$ cat src/rtl/pc_update_ctrl.sv
// pc_update_ctrl: owns the architectural PC and EPC for the multicycle
// datapath. Arbitrates PC-change requests, drives the PC source mux select,
// and sequences exception entry through a vector-read handshake.
module pc_update_ctrl (
  input  logic        clk,
  input  logic        reset_n,
  input  logic        inc_req,
  input  logic        branch_req,
  input  logic [1:0]  br_type,
  input  logic        alu_zero,
  input  logic        alu_neg,
  input  logic        jump_req,
  input  logic        eret_req,
  input  logic        exc_req,
  input  logic [1:0]  exc_cause,
  input  logic [31:0] exc_pc,
  input  logic        vec_valid,
  input  logic [31:0] pc_next,
  output logic [2:0]  pc_sel,
  output logic        pc_write,
  output logic [31:0] pc_q,
  output logic [31:0] epc_q,
  output logic        vec_req,
  output logic [31:0] vec_addr,
  output logic        busy
);

  localparam logic [0:0] IDLE     = 1'b0;
  localparam logic [0:0] VEC_WAIT = 1'b1;

  localparam logic [2:0] SEL_INC  = 3'd0;
  localparam logic [2:0] SEL_BR   = 3'd1;
  localparam logic [2:0] SEL_JMP  = 3'd2;
  localparam logic [2:0] SEL_EPC  = 3'd3;
  localparam logic [2:0] SEL_VEC  = 3'd4;

  logic [0:0] state, state_nxt;
  logic [1:0] cause_q;
  logic       br_taken;
  logic       exc_take;

  // Branch condition from ALU flags
  always_comb begin
    br_taken = 1'b0;
    case (br_type)
      2'b00:   br_taken = alu_zero;
      2'b01:   br_taken = ~alu_zero;
      2'b10:   br_taken = alu_neg | alu_zero;
      default: br_taken = ~alu_neg & ~alu_zero;
    endcase
  end

  // Request arbitration and mux select; outputs are held at their reset
  // values while reset_n is low so the async reset is visible immediately
  always_comb begin
    pc_sel    = SEL_INC;
    pc_write  = 1'b0;
    state_nxt = state;
    exc_take  = 1'b0;
    if (reset_n) begin
      if (state == VEC_WAIT) begin
        pc_sel   = SEL_VEC;
        pc_write = vec_valid;
        if (vec_valid) state_nxt = IDLE;
      end else if (exc_req) begin
        exc_take  = 1'b1;
        state_nxt = VEC_WAIT;
      end else if (eret_req) begin
        pc_sel   = SEL_EPC;
        pc_write = 1'b1;
      end else if (jump_req) begin
        pc_sel   = SEL_JMP;
        pc_write = 1'b1;
      end else if (branch_req && br_taken) begin
        pc_sel   = SEL_BR;
        pc_write = 1'b1;
      end else if (inc_req) begin
        pc_write = 1'b1;
      end
    end
  end

  // Vector handshake outputs, driven only while waiting on the vector read
  always_comb begin
    vec_req  = (state == VEC_WAIT);
    busy     = (state == VEC_WAIT);
    vec_addr = '0;
    if (state == VEC_WAIT) begin
      case (cause_q)
        2'b01:   vec_addr = 32'h0000_00FE;
        2'b10:   vec_addr = 32'h0000_00FF;
        default: vec_addr = 32'h0000_00FD;
      endcase
    end
  end

  // State, PC, EPC and latched cause registers
  always_ff @(posedge clk or negedge reset_n) begin
    if (!reset_n) begin
      state   <= IDLE;
      cause_q <= 2'b00;
      pc_q    <= '0;
      epc_q   <= '0;
    end else begin
      state <= state_nxt;
      if (pc_write) pc_q <= pc_next;
      if (exc_take) begin
        epc_q   <= exc_pc;
        cause_q <= exc_cause;
      end
    end
  end

endmodule

$ cat config.mk
export PLATFORM = ihp-sg13g2
export DESIGN_NAME = pc_update_ctrl
export DESIGN_NICKNAME = d
export VERILOG_FILES = /design/src/rtl/pc_update_ctrl.sv
export SDC_FILE = /design/constraint.sdc
export NUM_CORES = 1
export LEC_CHECK = 0
export ABC_AREA = 1
export BUFFER_PORTS_ARGS = -buffer_cell sg13g2_buf_1
export CAP_MARGIN = 5
export CORE_AREA = 18 18 130 133
export CTS_BUF_LIST = sg13g2_buf_16
export CTS_CLUSTER_SIZE = 6
export DETAILED_ROUTE_END_ITERATION = 10
export DIE_AREA = 0 0 148 151
export GPL_TIMING_DRIVEN = 0
export HOLD_SLACK_MARGIN = 0.05
export MAX_ROUTING_LAYER = Metal4
export PLACE_DENSITY_LB_ADDON = 0.15
export SETUP_SLACK_MARGIN = 0.15
export SLEW_MARGIN = 15
export SYNTH_ARGS = -nofsm -noshare
export SYNTH_HDL_FRONTEND = slang
export SYNTH_SLANG_ARGS = --single-unit
$ cat constraint.sdc
create_clock -name clk -period 2.3 [get_ports clk]
set_input_delay 0.345 -clock clk [delete_from_list [all_inputs] [get_ports clk]]
set_output_delay 0.345 -clock clk [all_outputs]
set_load 0.05 [all_outputs]
# Yosys cells after proc, flatten, opt, wreduce, memory -nomap -nowiden
# Index checks and enable logic that the tools add are counted.
# W data, S select, Z words.
[totals] regBits=67 in_bits=78 out_inout_bits=102 elab_cells=35
[classes] eq_ne=4 muxes=21 bitwise=4 n_reduce_logical=2
[op_table] cell="$mux W1" count=13
[op_table] cell="$mux W8" count=1
[op_table] cell="$mux W2" count=3
[op_table] cell="$mux W3" count=2
[op_table] cell="$eq A2 B1 Y1 const B" count=2
[op_table] cell="$eq A2 B2 Y1 const B" count=2
[op_table] cell="$pmux W2 S2" count=1
[op_table] cell="$pmux W1 S3" count=1
[op_table] cell="$logic_not A2 Y1" count=1
[op_table] cell="$not A1 Y1" count=2
[op_table] cell="$and A1 B1 Y1" count=1
[op_table] cell="$logic_and A1 B1 Y1" count=1
[op_table] cell="$or A1 B1 Y1" count=1

# Longest topological paths before layout
# Gate-level depths: netlist (run 1).
[depth] word_depth=10 depth_mapped=9 ltp_nobuf=8

# Worst setup path before layout (run 1)
# Ideal clock, no wire load.
[synth_timing] kind="register to output" from="register state (netlist: busy)" to="output port pc_write" arrival_ps=1136 required_ps=1955 setup_slack_ps=819 stages_incl_launch_ff=7 path_buffers=2 path_cell_list="dfrbpq_1 nand2_1 o21ai_1 buf_2 nand2_2 buf_8 inv_1"
[synth_between] elab_chain_cells=2
[synth_lines] element="from (decl)" line_no="37" text="logic [0:0] state, state_nxt;"
[synth_lines] element="from (signal assigned)" line_no="105" text="state <= state_nxt;"
[synth_lines] element="$mux W1" line_no="61" text="if (state == VEC_WAIT) begin"
[synth_lines] element="$mux W1" line_no="60" text="if (reset_n) begin"
[synth_lines] element="to (decl)" line_no="20" text="output logic pc_write,"
# No other way between the ends.

# Worst setup path after layout (run 1)
[layout_timing] from="input port reset_n" to="output port pc_write"
[layout_between] elab_chain_cells=1
[layout_lines] element="from (decl)" line_no="6" text="input logic reset_n,"
[layout_lines] element="$mux W1" line_no="60"
# No other way between the ends.

==> results, run 1 <==
- The run finished, with violations left.
- The checks that failed: max-fanout violations.
- In the finished design, the share of the clock period the worst path needs comes to 87.0%.
- The net switching power figure is 1550 uW.
- The initialized floorplan defines 30 standard-cell rows.
- The number of cells on the worst reg-to-reg path is 8.
- The combinational share of power is 27.2%.
- Data on the critical path is required at its endpoint by 1.96 ns.
- The class of the most critical hold timing path is register to register.
- The worst-case clock buffer depth is 2.
- The number of synthesized register bits is 67.
- The first detailed-routing pass ran for 4 iterations.
- The wire length of the first global-routing pass is 19.2 mm.
- Synthesis handed over a netlist of 273 instances.
- Dividing total power by cell area gives a power density of 648 nW/um^2.
- The overall die area is 22300 um^2.
- In this run switching power makes up 30.5% of total power.
- The type of origin of the critical path is an input port.
- The average instance in the mapped netlist occupies 20.1 um^2.
- The starting density of the core is 43.5%.
- The synthesized cell area is 5500 um^2.
- From synthesis to final layout, the design area changed by 42.6%.
- The warning count from the yosys run is 1.
- The detailed router put a total of 6.52 mm of wire on Metal2.
- The share of total power in the clock network is 29.4%.
- The number of nets with antenna violations after detailed routing is 0.
- The number of max-slew violations in the final report is 0.
- During I/O placement, the number of pins put on the boundary was 180.
- The total length of routed Metal4 wires is 15 um.
- Wires add up to 12.6 mm.
- The endpoint of the worst hold-timing path is pc_q[16].
- Setup violations remaining at the end of the flow were counted as 0.
- The most frequent cell on the critical path is sg13g2_buf_2.
- The data arrival time of the critical path is 1.66 ns.
- The unique cell type count in the Yosys netlist is 17.
- Across the run, the number of max-cap violations was 0.
- Sequential elements use 59.7% of the synthesized area.
- The starting DRC count in detailed routing is 58.
- The worst setup path is captured at an output port.
- The final design area excluding fillers is 7830 um^2.
- The overall die height is 151 um.
- The start of the worst register-to-register path is busy.
- The number of max-fanout violations in the final report is 1.
- The clock sink count is 67.
- The top cell type by area accounts for 59.7% of the synthesized area.
- The commonest cells after synthesis are 67 x sg13g2_dfrbpq_1, 60 x sg13g2_nand2_2, 35 x sg13g2_nand3_1.
- The kind of critical path is input port to output port.
- The largest driver fanout on the critical path is 8.
- Registers are responsible for 43.3% of the overall power.
- On the final layout, the worst hold slack is 0.279 ns.
- After detailed routing, the Metal3 layer carries 6.10 mm of wire.
- Across all register-to-register paths, the minimum setup slack is 0.93 ns.
- After synthesis, the largest family of logic cells by area is simple AND/OR/NAND/NOR gates.
- The final hold violation count is 0.
- Using the TritonRoute via totals, the vias-per-cell ratio works out to 4.60.
- The signal on the critical path passes through buf_1, buf_2, buf_2, buf_2, nand3b_1, o21ai_1, buf_2, nand2_2, buf_8, buf_2, inv_1, buf_2.
- The core region is 12600 um^2.
- The routed layout has 2335 vias.
- The worst path needs 2.00 ns of the cycle, external delays included.
- The maximum clock rate is 500 MHz.
- For this run, the total global-route usage over all layers was measured as 11.1%.
- The relative max-transition margin is 90.1%.
- The hold path startpoint is pc_q[16].
- Clock tree synthesis selected as its root buffer the cell sg13g2_buf_16.
- Clock tree synthesis inserted a total of 17 buffers.
- After detailed routing, the average wire length per cell comes to 24.9 um.
- sg13g2_dfrbpq_1 is the most common cell in the netlist.
- Summed over all nets, the half-perimeter wirelength after detailed placement is 10.6 mm.
- The cell-internal power is 3530 uW.
- After Yosys synthesis, and, or, nand and nor cells account for 20.3% of the synthesized area.
- The delay of the slowest cell on the worst path is 0.15 ns.
- After clock tree synthesis, the clock-pin slew on the worst setup and hold paths is 0.02 ns.
- IR analysis of the VDD net gives a maximum drop of 0.0117 V.
- In this run the cell area measured after placement is 6970 um^2.
- The layout cell share with drive strength beyond 1 is 18.5%.
- The floorplan die width is 148 um.
- The leftover overflow at the end of global routing is 0.
- Of the post-synthesis cell area, the part taken by muxes is 10.9%.
- Counting instances, the worst hold path has a depth of 2.
- The cell taking the most area after synthesis is sg13g2_dfrbpq_1.
- Port buffering added 155 buffers.
- The via count of the first global-routing pass was 2800.
- The CTS tree is done.
- The leakage power figure is 0.357 uW.
- For this run, the leading register cell type out of synthesis is sg13g2_dfrbpq_1.
- Clock skew on the completed layout was measured at 0.00572 ns.
- The latest clock arrival within the worst-skew pair is 0.21 ns.
- For this run, the post-layout net count is 575.
- The final weighted congestion in routability-driven placement is 0.754.
- The number of antenna violations at the first check in global routing came to 0.
- After Yosys synthesis, XOR and XNOR cells account for 0.264% of the synthesized area.
- The clock tree synthesis step divided the H-tree into 4 levels.
- After detailed routing, the number of remaining DRC violations is 0.
- Setup repair after global routing left no endpoint under its margin.
- The post-layout utilization of the core is 62.0%.
- The complex-gate fraction of the synthesized area is 0.660%.
- The count of antenna diodes in the layout is 0.
- In the post-synthesis netlist, the biggest area contributors are sg13g2_dfrbpq_1 60%, sg13g2_nand2_2 12%, sg13g2_mux2_1 11%.
- The number of well-tap cells placed is 0.
- The cell type of the slowest stage on the worst timing path is sg13g2_buf_2.
- In this run the critical register-to-register path is captured at pc_q[9].
- The transition time of the tightest slew-check pin is 0.249 ns.
- The pin count of the biggest net entering global routing is 17.
-- power groups by stage --
stage | clock network (uW) | registers (uW) | logic (uW)
6_report | 1500 | 2200 | 1380
5_1_grt | 1570 | 2230 | 1480
3_5_place_dp | 0 | 2210 | 1400
2_1_floorplan | 0 | 2800 | 437
3_3_place_gp | 0 | 2220 | 1370
4_1_cts | 1520 | 2210 | 1400
-- repair_timing --
action                                  CTS  global route
endpoints found under the setup margin    1             1
hold buffers                              0             0
setup buffers                             1             1
gates resized for setup                   4             1
pin swaps                                 0             1
-- metal layers --
metal   GRT usage, %  vias up  part of all wire [%]
Metal2          18.9      981                    52
Metal4             0        0                  0.12
Metal3          13.5        6                    48
Metal5             -        -                     0
Metal1             -     1348                     -
-- worst max-delay path by stage --
stage | to | start | slack (ns)
floorplan | pc_write | busy | 0.82
global placement | pc_write | reset_n | -1.01
detailed placement | pc_write | reset_n | -0.18
CTS | pc_write | reset_n | 0.18
global route | pc_write | reset_n | 0.16
finish | pc_write | reset_n | 0.30
-- cell type report --
cell class | instances | area, um^2
Buffer | 45 | 390
Clock buffer | 17 | 771
Clock inverter | 13 | 70.8
Fill cell | 653 | 4790
Inverter | 8 | 49.0
Multi-Input combinational cell | 152 | 1770
Sequential cell | 67 | 3280
Tie cell | 24 | 174
Timing Repair Buffer | 182 | 1330
-- sequential cells by signal (all words and copies together), names as in the netlist --
signal	cells
pc_q	32
epc_q	32
cause_q	2
busy	1
-- stage by stage --
stage / total power, uW / setup WS, ns / setup TNS, ns / std cells
2_1_floorplan: 3240 / 0.819 / 0 / 296
3_3_place_gp: 3580 / -1.01 / -35.84 / 451
3_5_place_dp: 3610 / -0.181 / -0.181 / 476
4_1_cts: 5120 / 0.179 / 0 / 507
5_1_grt: 5280 / 0.158 / 0 / 508
6_report: 5080 / 0.299 / 0 / 508
-- worst max-delay path: cells and delay by family --
kind | cells | cell delay (ns)
buffers and inverters | 9 | 1.04
and+or+nand+nor | 2 | 0.21
AOI/OAI and AO/OA | 1 | 0.06
-- cells in the final DEF, fill, tap and decap left out, drive strengths merged --
master | netlist | routed
buf | 45 | 244
nand2 | 70 | 70
dfrbpq | 67 | 67
nand3 | 35 | 35
mux2 | 33 | 33
tielo | 1 | 24
inv | 8 | 21
nor2 | 7 | 7
a21oi | 3 | 3
xnor2 | 1 | 1
nand3b | 1 | 1
nor4 | 1 | 1
o21ai | 1 | 1
-- kinds of logic after synthesis --
family / count (synthesis)
and+or+nand+nor: 114
buffers and inverters: 53
xor gates and xnor gates: 1
AOI/OAI and AO/OA: 4
DFF: 67
other: 1
muxes: 33
Power figures use the tool's default switching activity.
==> run 2, diff against run 1 <==
- CORE_AREA: 18 18 130 133 -> 18 18 151 154
- DIE_AREA: 0 0 148 151 -> 0 0 169 172
- GPL_ROUTABILITY_DRIVEN: default -> 0
==> results, run 2 (synthesized netlist as in run 1, its figures left out) <==
- Run status: complete, but fails checks (unchanged).
- Violated checks: max-fanout violations (unchanged).
- The number of nets with antenna violations after detailed routing came to 0 (unchanged).
- The setup total negative slack is 0 ns (unchanged).
- The power density over cell area came to 652 nW/um^2 (was 648 nW/um^2).
- The sort of element at the end of the critical path is an output port (unchanged).
- Largest regs: epc_q x32, pc_q x32, cause_q x2 (unchanged).
- The flop-to-flop setup slack came to 0.80 ns (was 0.93 ns).
- The hold path startpoint is pc_q[17] (was pc_q[16]).
- The number of cells traversed by the worst hold path came to 2 (unchanged).
- The final hold violation count is 0 (unchanged).
- The layout cell share with drive strength beyond 1 is 18.5% (unchanged).
- The placeable core region was 17500 um^2 (was 12600 um^2).
- The number of nets in the layout was 575 (unchanged).
- The pin count of the biggest net entering global routing is 17 (unchanged).
- The endpoint of the worst-slack reg-to-reg timing path is pc_q[12] (was pc_q[9]).
- The via density per instance is 4.74 (was 4.60).
- The final critical-path share of the clock period is 86.0% (was 87.0%).
- The total design power was 5110 uW (was 5080 uW).
- The filler cell count came to 1088 (was 653).
- The number of CTS-inserted buffers is 17 (unchanged).
- The footprint of the flip-flops and latches came to 3280 um^2 (unchanged).
- The starting DRC count in detailed routing is 57 (was 58).
- The largest driver fanout on the critical path is 8 (unchanged).
- The worst reg2reg path depth is 11 (was 8).
- The transition time of the tightest slew-check pin is 0.257 ns (was 0.249 ns).
- The leading cell type in the layout, fill and taps excluded is sg13g2_buf_1 (unchanged).
- The kind of critical path is input port to output port (unchanged).
- The final setup violation count is 0 (unchanged).
- The count of vias placed by the detailed router is 2406 (was 2335).
- The floorplan die width is 169 um (was 148 um).
- The area added between synthesis and finish is 42.6% (unchanged).
- The via count of the first global-routing pass is 2754 (was 2800).
- The data arrival time of the critical path is 1.63 ns (was 1.66 ns).
- The wire length of the first global-routing pass came to 20.1 mm (was 19.2 mm).
- The relative max-transition margin is 89.7% (was 90.1%).
- The type of origin of the critical path is an input port (unchanged).
- The number of antenna violations at the first check in global routing is 0 (unchanged).
- The average wire per standard cell is 27.3 um (was 24.9 um).
- The overall die area was 29100 um^2 (was 22300 um^2).
- The final worst hold slack is 0.280 ns (was 0.279 ns).
- The class of the most critical hold timing path is register to register (unchanged).
- The CTS tree is done (unchanged).
- The final period demand of the worst path is 1.98 ns (was 2.00 ns).
- The final worst clock skew was 0.00115 ns (was 0.00572 ns).
- The maximum clock rate came to 506 MHz (was 500 MHz).
- The row count came to 35 (was 30).
- The latest clock arrival within the worst-skew pair was 0.21 ns (about the same).
- The clock sink count is 67 (unchanged).
- The iteration count of the initial detailed-routing pass came to 4 (unchanged).
- The number of well-tap cells placed is 0 (unchanged).
- The start of the worst register-to-register path is busy (unchanged).
- The critical path required time is 1.96 ns (about the same).
- The worst ir drop on vdd is 0.0139 V (was 0.0117 V).
- Unrepaired setup endpoints after global routing: no (unchanged).
- The number of max-fanout violations in the final report was 1 (unchanged).
- The max capacitance violation total came to 0 (unchanged).
- The number of top-level design ports is 180 (unchanged).
- The final routed wirelength across all metal layers came to 13.8 mm (was 12.6 mm).
- The half-perimeter wire length after detailed placement came to 11.4 mm (was 10.6 mm).
- The count of hold-fix buffers inserted at cts is 0 (unchanged).
- The root buffer selected by CTS is sg13g2_buf_16 (unchanged).
- The port buffer count was 155 (unchanged).
- The deepest level of the CTS H-tree came to 4 (unchanged).
- The area of combinational cells with multiple inputs is 1770 um^2 (unchanged).
- The endpoint of the worst hold-timing path is pc_q[17] (was pc_q[16]).
- The overall die height is 172 um (was 151 um).
- The worst-case clock buffer depth was 2 (unchanged).
- The overall fraction of global-route tracks in use is 9.14% (was 11.1%).
- Most used cells in the layout excluding fill and tap cells: 211 x sg13g2_buf_1, 67 x sg13g2_dfrbpq_1, 60 x sg13g2_nand2_2 (unchanged).
- The leftover overflow at the end of global routing is 0 (unchanged).
- The starting density of the core came to 31.4% (was 43.5%).
- The post-CTS clock slew at the launch and capture registers of the worst setup and hold paths is 0.02 ns (about the same).
- The leakage power figure is 0.654 uW (was 0.357 uW).
- The number of max-slew violations in the final report came to 0 (unchanged).
- The post-detailed-route DRC marker count is 0 (unchanged).
- The count of antenna diodes in the layout is 0 (unchanged).
==> run 2: cell counts in the layout (fill, tap and decap cells not counted) <==
Identical to the previous run, type by type.
==> run 2: worst max-delay path by stage <==
stage                     cells past startpoint  slack [ns]  startpoint       end
after CTS                                    12        0.16     reset_n  pc_write
after detailed placement                     12       -0.19     reset_n  pc_write
after global routing                         12        0.16     reset_n  pc_write
after global placement                        8       -1.06     reset_n  pc_write
final                                        12        0.32     reset_n  pc_write
after floorplan                               6        0.82        busy  pc_write
==> run 2: area by class of cell <==
class                   count  share of cell area [%]
repair buffers            182                    17.0
flip-flops and latches     67                    41.9
tie cells                  24                    2.22
multi-input cells         152                    22.6
clock buffers              17                    9.84
clock inverters            13                   0.903
inverters                   8                   0.625
plain buffers              45                    4.98
==> run 2: metrics by stage <==
stage / area (um^2) / utilization [%] / setup WS (ns) / instances
5_1_grt: 7830 / 44.7 / 0.156 / 508
4_1_cts: 7830 / 44.6 / 0.158 / 507
3_5_place_dp: 6970 / 39.8 / -0.189 / 476
6_report: 7830 / 44.7 / 0.322 / 508
2_1_floorplan: 5660 / - / 0.819 / 296
3_3_place_gp: 6790 / 38.7 / -1.06 / 451
==> run 2: worst max-delay path, cell delays in order <==
cell	delay (ns)
sg13g2_buf_1	0.06
sg13g2_buf_2	0.11
sg13g2_buf_2	0.12
sg13g2_buf_2	0.15
sg13g2_nand2_1	0.09
sg13g2_o21ai_1	0.09
sg13g2_buf_2	0.15
sg13g2_nand2_2	0.09
sg13g2_buf_8	0.09
sg13g2_buf_2	0.14
sg13g2_inv_1	0.05
sg13g2_buf_2	0.14
==> run 2: report_power, final <==
group,total (uW),internal (uW),switching (uW)
registers,2200,2070,130
clock network,1520,1080,438
logic,1380,376,1010
total,5110,3530,1580
==> run 2: repair_timing <==
action | in CTS | in global routing
pin swaps | 0 | 1
gates resized for setup | 4 | 1
setup buffers | 1 | 1
setup endpoints to repair | 1 | 1
==> run 2: routing by layer <==
layer,track usage [%],up-vias,wire (um)
Metal1,-,1353,-
Metal2,15.2,1047,7120
Metal3,11.5,6,6710
Metal4,0,0,16
Metal5,-,-,0
==> run 3, diff against run 2 <==
- CORE_AREA: 18 18 151 154 -> 18 18 119 196
- DIE_AREA: 0 0 169 172 -> 0 0 137 214
==> results, run 3 (synthesized netlist as in run 1, its figures left out) <==
- Run status: complete, but fails checks (unchanged).
- Violated checks: max-fanout violations (unchanged).
- The port buffer count came to 155 (unchanged).
- The deepest level of the CTS H-tree is 4 (unchanged).
- The final hold violation count came to 0 (unchanged).
- The floorplan die width was 137 um (was 169 um).
- The half-perimeter wire length after detailed placement came to 11.6 mm (was 11.4 mm).
- The critical path required time is 1.96 ns (about the same).
- The number of max-slew violations in the final report is 0 (unchanged).
- The power density over cell area was 651 nW/um^2 (was 652 nW/um^2).
- The final setup violation count is 0 (unchanged).
- The combinational share of power is 27.3% (was 27.1%).
- The via count of the first global-routing pass is 2822 (was 2754).
- The worst-case clock buffer depth is 2 (unchanged).
- The via density per instance is 4.87 (was 4.74).
- The number of top-level design ports is 180 (unchanged).
- The kind of critical path is input port to output port (unchanged).
- The leading cell type in the layout, fill and taps excluded is sg13g2_buf_1 (unchanged).
- The wire length of the first global-routing pass was 20.6 mm (was 20.1 mm).
- The number of well-tap cells placed came to 0 (unchanged).
- The type of origin of the critical path is an input port (unchanged).
- The share of total power consumed by net switching is 30.7% (was 30.9%).
- The largest driver fanout on the critical path came to 8 (unchanged).
- The overall die height came to 214 um (was 172 um).
- The footprint of the flip-flops and latches is 3280 um^2 (unchanged).
- The final period demand of the worst path is 2.01 ns (was 1.98 ns).
- Unrepaired setup endpoints after global routing: no (unchanged).
- The CTS tree is done (unchanged).
- The cell-internal power is 3530 uW (about the same).
- Largest regs: epc_q x32, pc_q x32, cause_q x2 (unchanged).
- The row count is 46 (was 35).
- The area added between synthesis and finish came to 42.5% (was 42.6%).
- The starting density of the core is 31.5% (was 31.4%).
- The number of max-fanout violations in the final report is 1 (unchanged).
- The filler cell count is 1082 (was 1088).
- The area of combinational cells with multiple inputs is 1770 um^2 (unchanged).
- The number of CTS-inserted buffers is 17 (unchanged).
- The layout cell share with drive strength beyond 1 is 18.3% (was 18.5%).
- The transition time of the tightest slew-check pin is 0.264 ns (was 0.257 ns).
- The leftover overflow at the end of global routing came to 0 (unchanged).
- The count of vias placed by the detailed router was 2472 (was 2406).
- Most used cells in the layout excluding fill and tap cells: 212 x sg13g2_buf_1, 67 x sg13g2_dfrbpq_1, 60 x sg13g2_nand2_2 (was 211 x sg13g2_buf_1, 67 x sg13g2_dfrbpq_1, 60 x sg13g2_nand2_2).
- The final critical-path share of the clock period was 87.4% (was 86.0%).
- The post-CTS clock slew at the launch and capture registers of the worst setup and hold paths is 0.02 ns (about the same).
- The post-detailed-route DRC marker count is 0 (unchanged).
- The number of standard cells in the final layout excluding fillers is 508 (unchanged).
- The number of antenna violations at the first check in global routing came to 0 (unchanged).
- The average wire per standard cell is 27.2 um (was 27.3 um).
- The overall die area is 29300 um^2 (was 29100 um^2).
- The starting DRC count in detailed routing is 68 (was 57).
- The data arrival time of the critical path is 1.66 ns (was 1.63 ns).
- The post-layout utilization of the core came to 44.9% (was 44.7%).
- The number of nets with antenna violations after detailed routing came to 0 (unchanged).
- The latest clock arrival within the worst-skew pair is 0.21 ns (about the same).
- The maximum clock rate came to 498 MHz (was 506 MHz).
- The final routed wirelength across all metal layers is 13.8 mm (about the same).
- The number of nets in the layout came to 575 (unchanged).
- The sort of element at the end of the critical path is an output port (unchanged).
- The sequential share of power is 43.2% (was 43.1%).
- The clock sink count is 67 (unchanged).
- The relative max-transition margin was 89.5% (was 89.7%).
- The class of the most critical hold timing path is register to register (unchanged).
- The overall fraction of global-route tracks in use is 9.26% (was 9.14%).
- The max capacitance violation total is 0 (unchanged).
- The placeable core region was 17400 um^2 (was 17500 um^2).
- The worst ir drop on vdd came to 0.00469 V (was 0.0139 V).
- The flop-to-flop setup slack is 0.86 ns (was 0.80 ns).
- The net switching power figure was 1570 uW (was 1580 uW).
- The root buffer selected by CTS is sg13g2_buf_16 (unchanged).
- The cell count after placement is 476 (unchanged).
- The leakage power figure is 0.651 uW (was 0.654 uW).
- The pin count of the biggest net entering global routing is 17 (unchanged).
- The iteration count of the initial detailed-routing pass was 4 (unchanged).
- The count of antenna diodes in the layout is 0 (unchanged).
- The share of total power in the clock network is 29.5% (was 29.8%).
- The final worst clock skew was 0.00286 ns (was 0.00115 ns).
[run 3: cell types whose count changed in the layout (fill, tap and decap cells not counted)]
cell          before  now
sg13g2_buf_2      13   12
sg13g2_buf_1     211  212
[run 3: stage by stage]
stage / area, um^2 / hold slack [ns] / total power (uW) / setup TNS (ns) / setup WS [ns]
2_1_floorplan: 5660 / 0.287 / 3240 / 0 / 0.819
3_3_place_gp: 6790 / 0.275 / 3600 / -42.01 / -1.06
3_5_place_dp: 6970 / 0.276 / 3620 / -0.131 / -0.131
4_1_cts: 7830 / 0.284 / 5150 / 0 / 0.189
5_1_grt: 7830 / 0.288 / 5280 / 0 / 0.174
6_report: 7830 / 0.282 / 5100 / 0 / 0.291
[run 3: layout make-up]
| class | instances | area share (%) |
|---|---|---|
| multi-input combinational | 152 | 22.6 |
| buffer | 45 | 4.98 |
| tie | 24 | 2.22 |
| sequential | 67 | 41.9 |
| clock inverter | 13 | 0.903 |
| clock buffer | 17 | 9.84 |
| timing repair buffer | 182 | 17.0 |
| inverter | 8 | 0.625 |
[run 3: routing by layer]
metal,global-route usage (%),routed length (um),up-vias
Metal2,16.0,6990,1105
Metal1,-,-,1353
Metal3,11.1,6780,14
Metal4,0.0323,60,0
Metal5,-,0,-
[run 3: path summary, 6_finish.rpt]
path / cells after the start / start / endpoint
setup reg to reg: 9 / busy / pc_q[14]
hold / removal: 2 / pc_q[10] / pc_q[10]
hold reg to reg: 2 / pc_q[10] / pc_q[10]
min in group asynchronous: 2 / reset_n / pc_q[18]
setup / recovery: 11 / reset_n / pc_write
max in group asynchronous: 4 / reset_n / epc_q[14]
[run 3: what timing repair did]
action | CTS | global route
pin swaps | 1 | 0
endpoints found under the setup margin | 1 | 1
hold buffers | 0 | 0
setup buffers | 1 | 1
hold endpoints to repair | 0 | 0
resized for setup | 4 | 0
[run 3: worst max-delay path, cell delays in order]
cell	delay [ns]
sg13g2_buf_1	0.11
sg13g2_buf_2	0.16
sg13g2_buf_2	0.16
sg13g2_nand3b_1	0.13
sg13g2_o21ai_1	0.06
sg13g2_buf_2	0.14
sg13g2_nand2_2	0.10
sg13g2_buf_8	0.10
sg13g2_buf_2	0.14
sg13g2_inv_1	0.06
sg13g2_buf_2	0.15
[run 3: power groups by stage]
stage	sequential, uW	combinational [uW]	clock [uW]
after global routing	2230	1480	1570
final	2200	1390	1510
after CTS	2210	1410	1530
after global placement	2220	1380	0
after floorplan	2800	437	0
after detailed placement	2210	1410	0
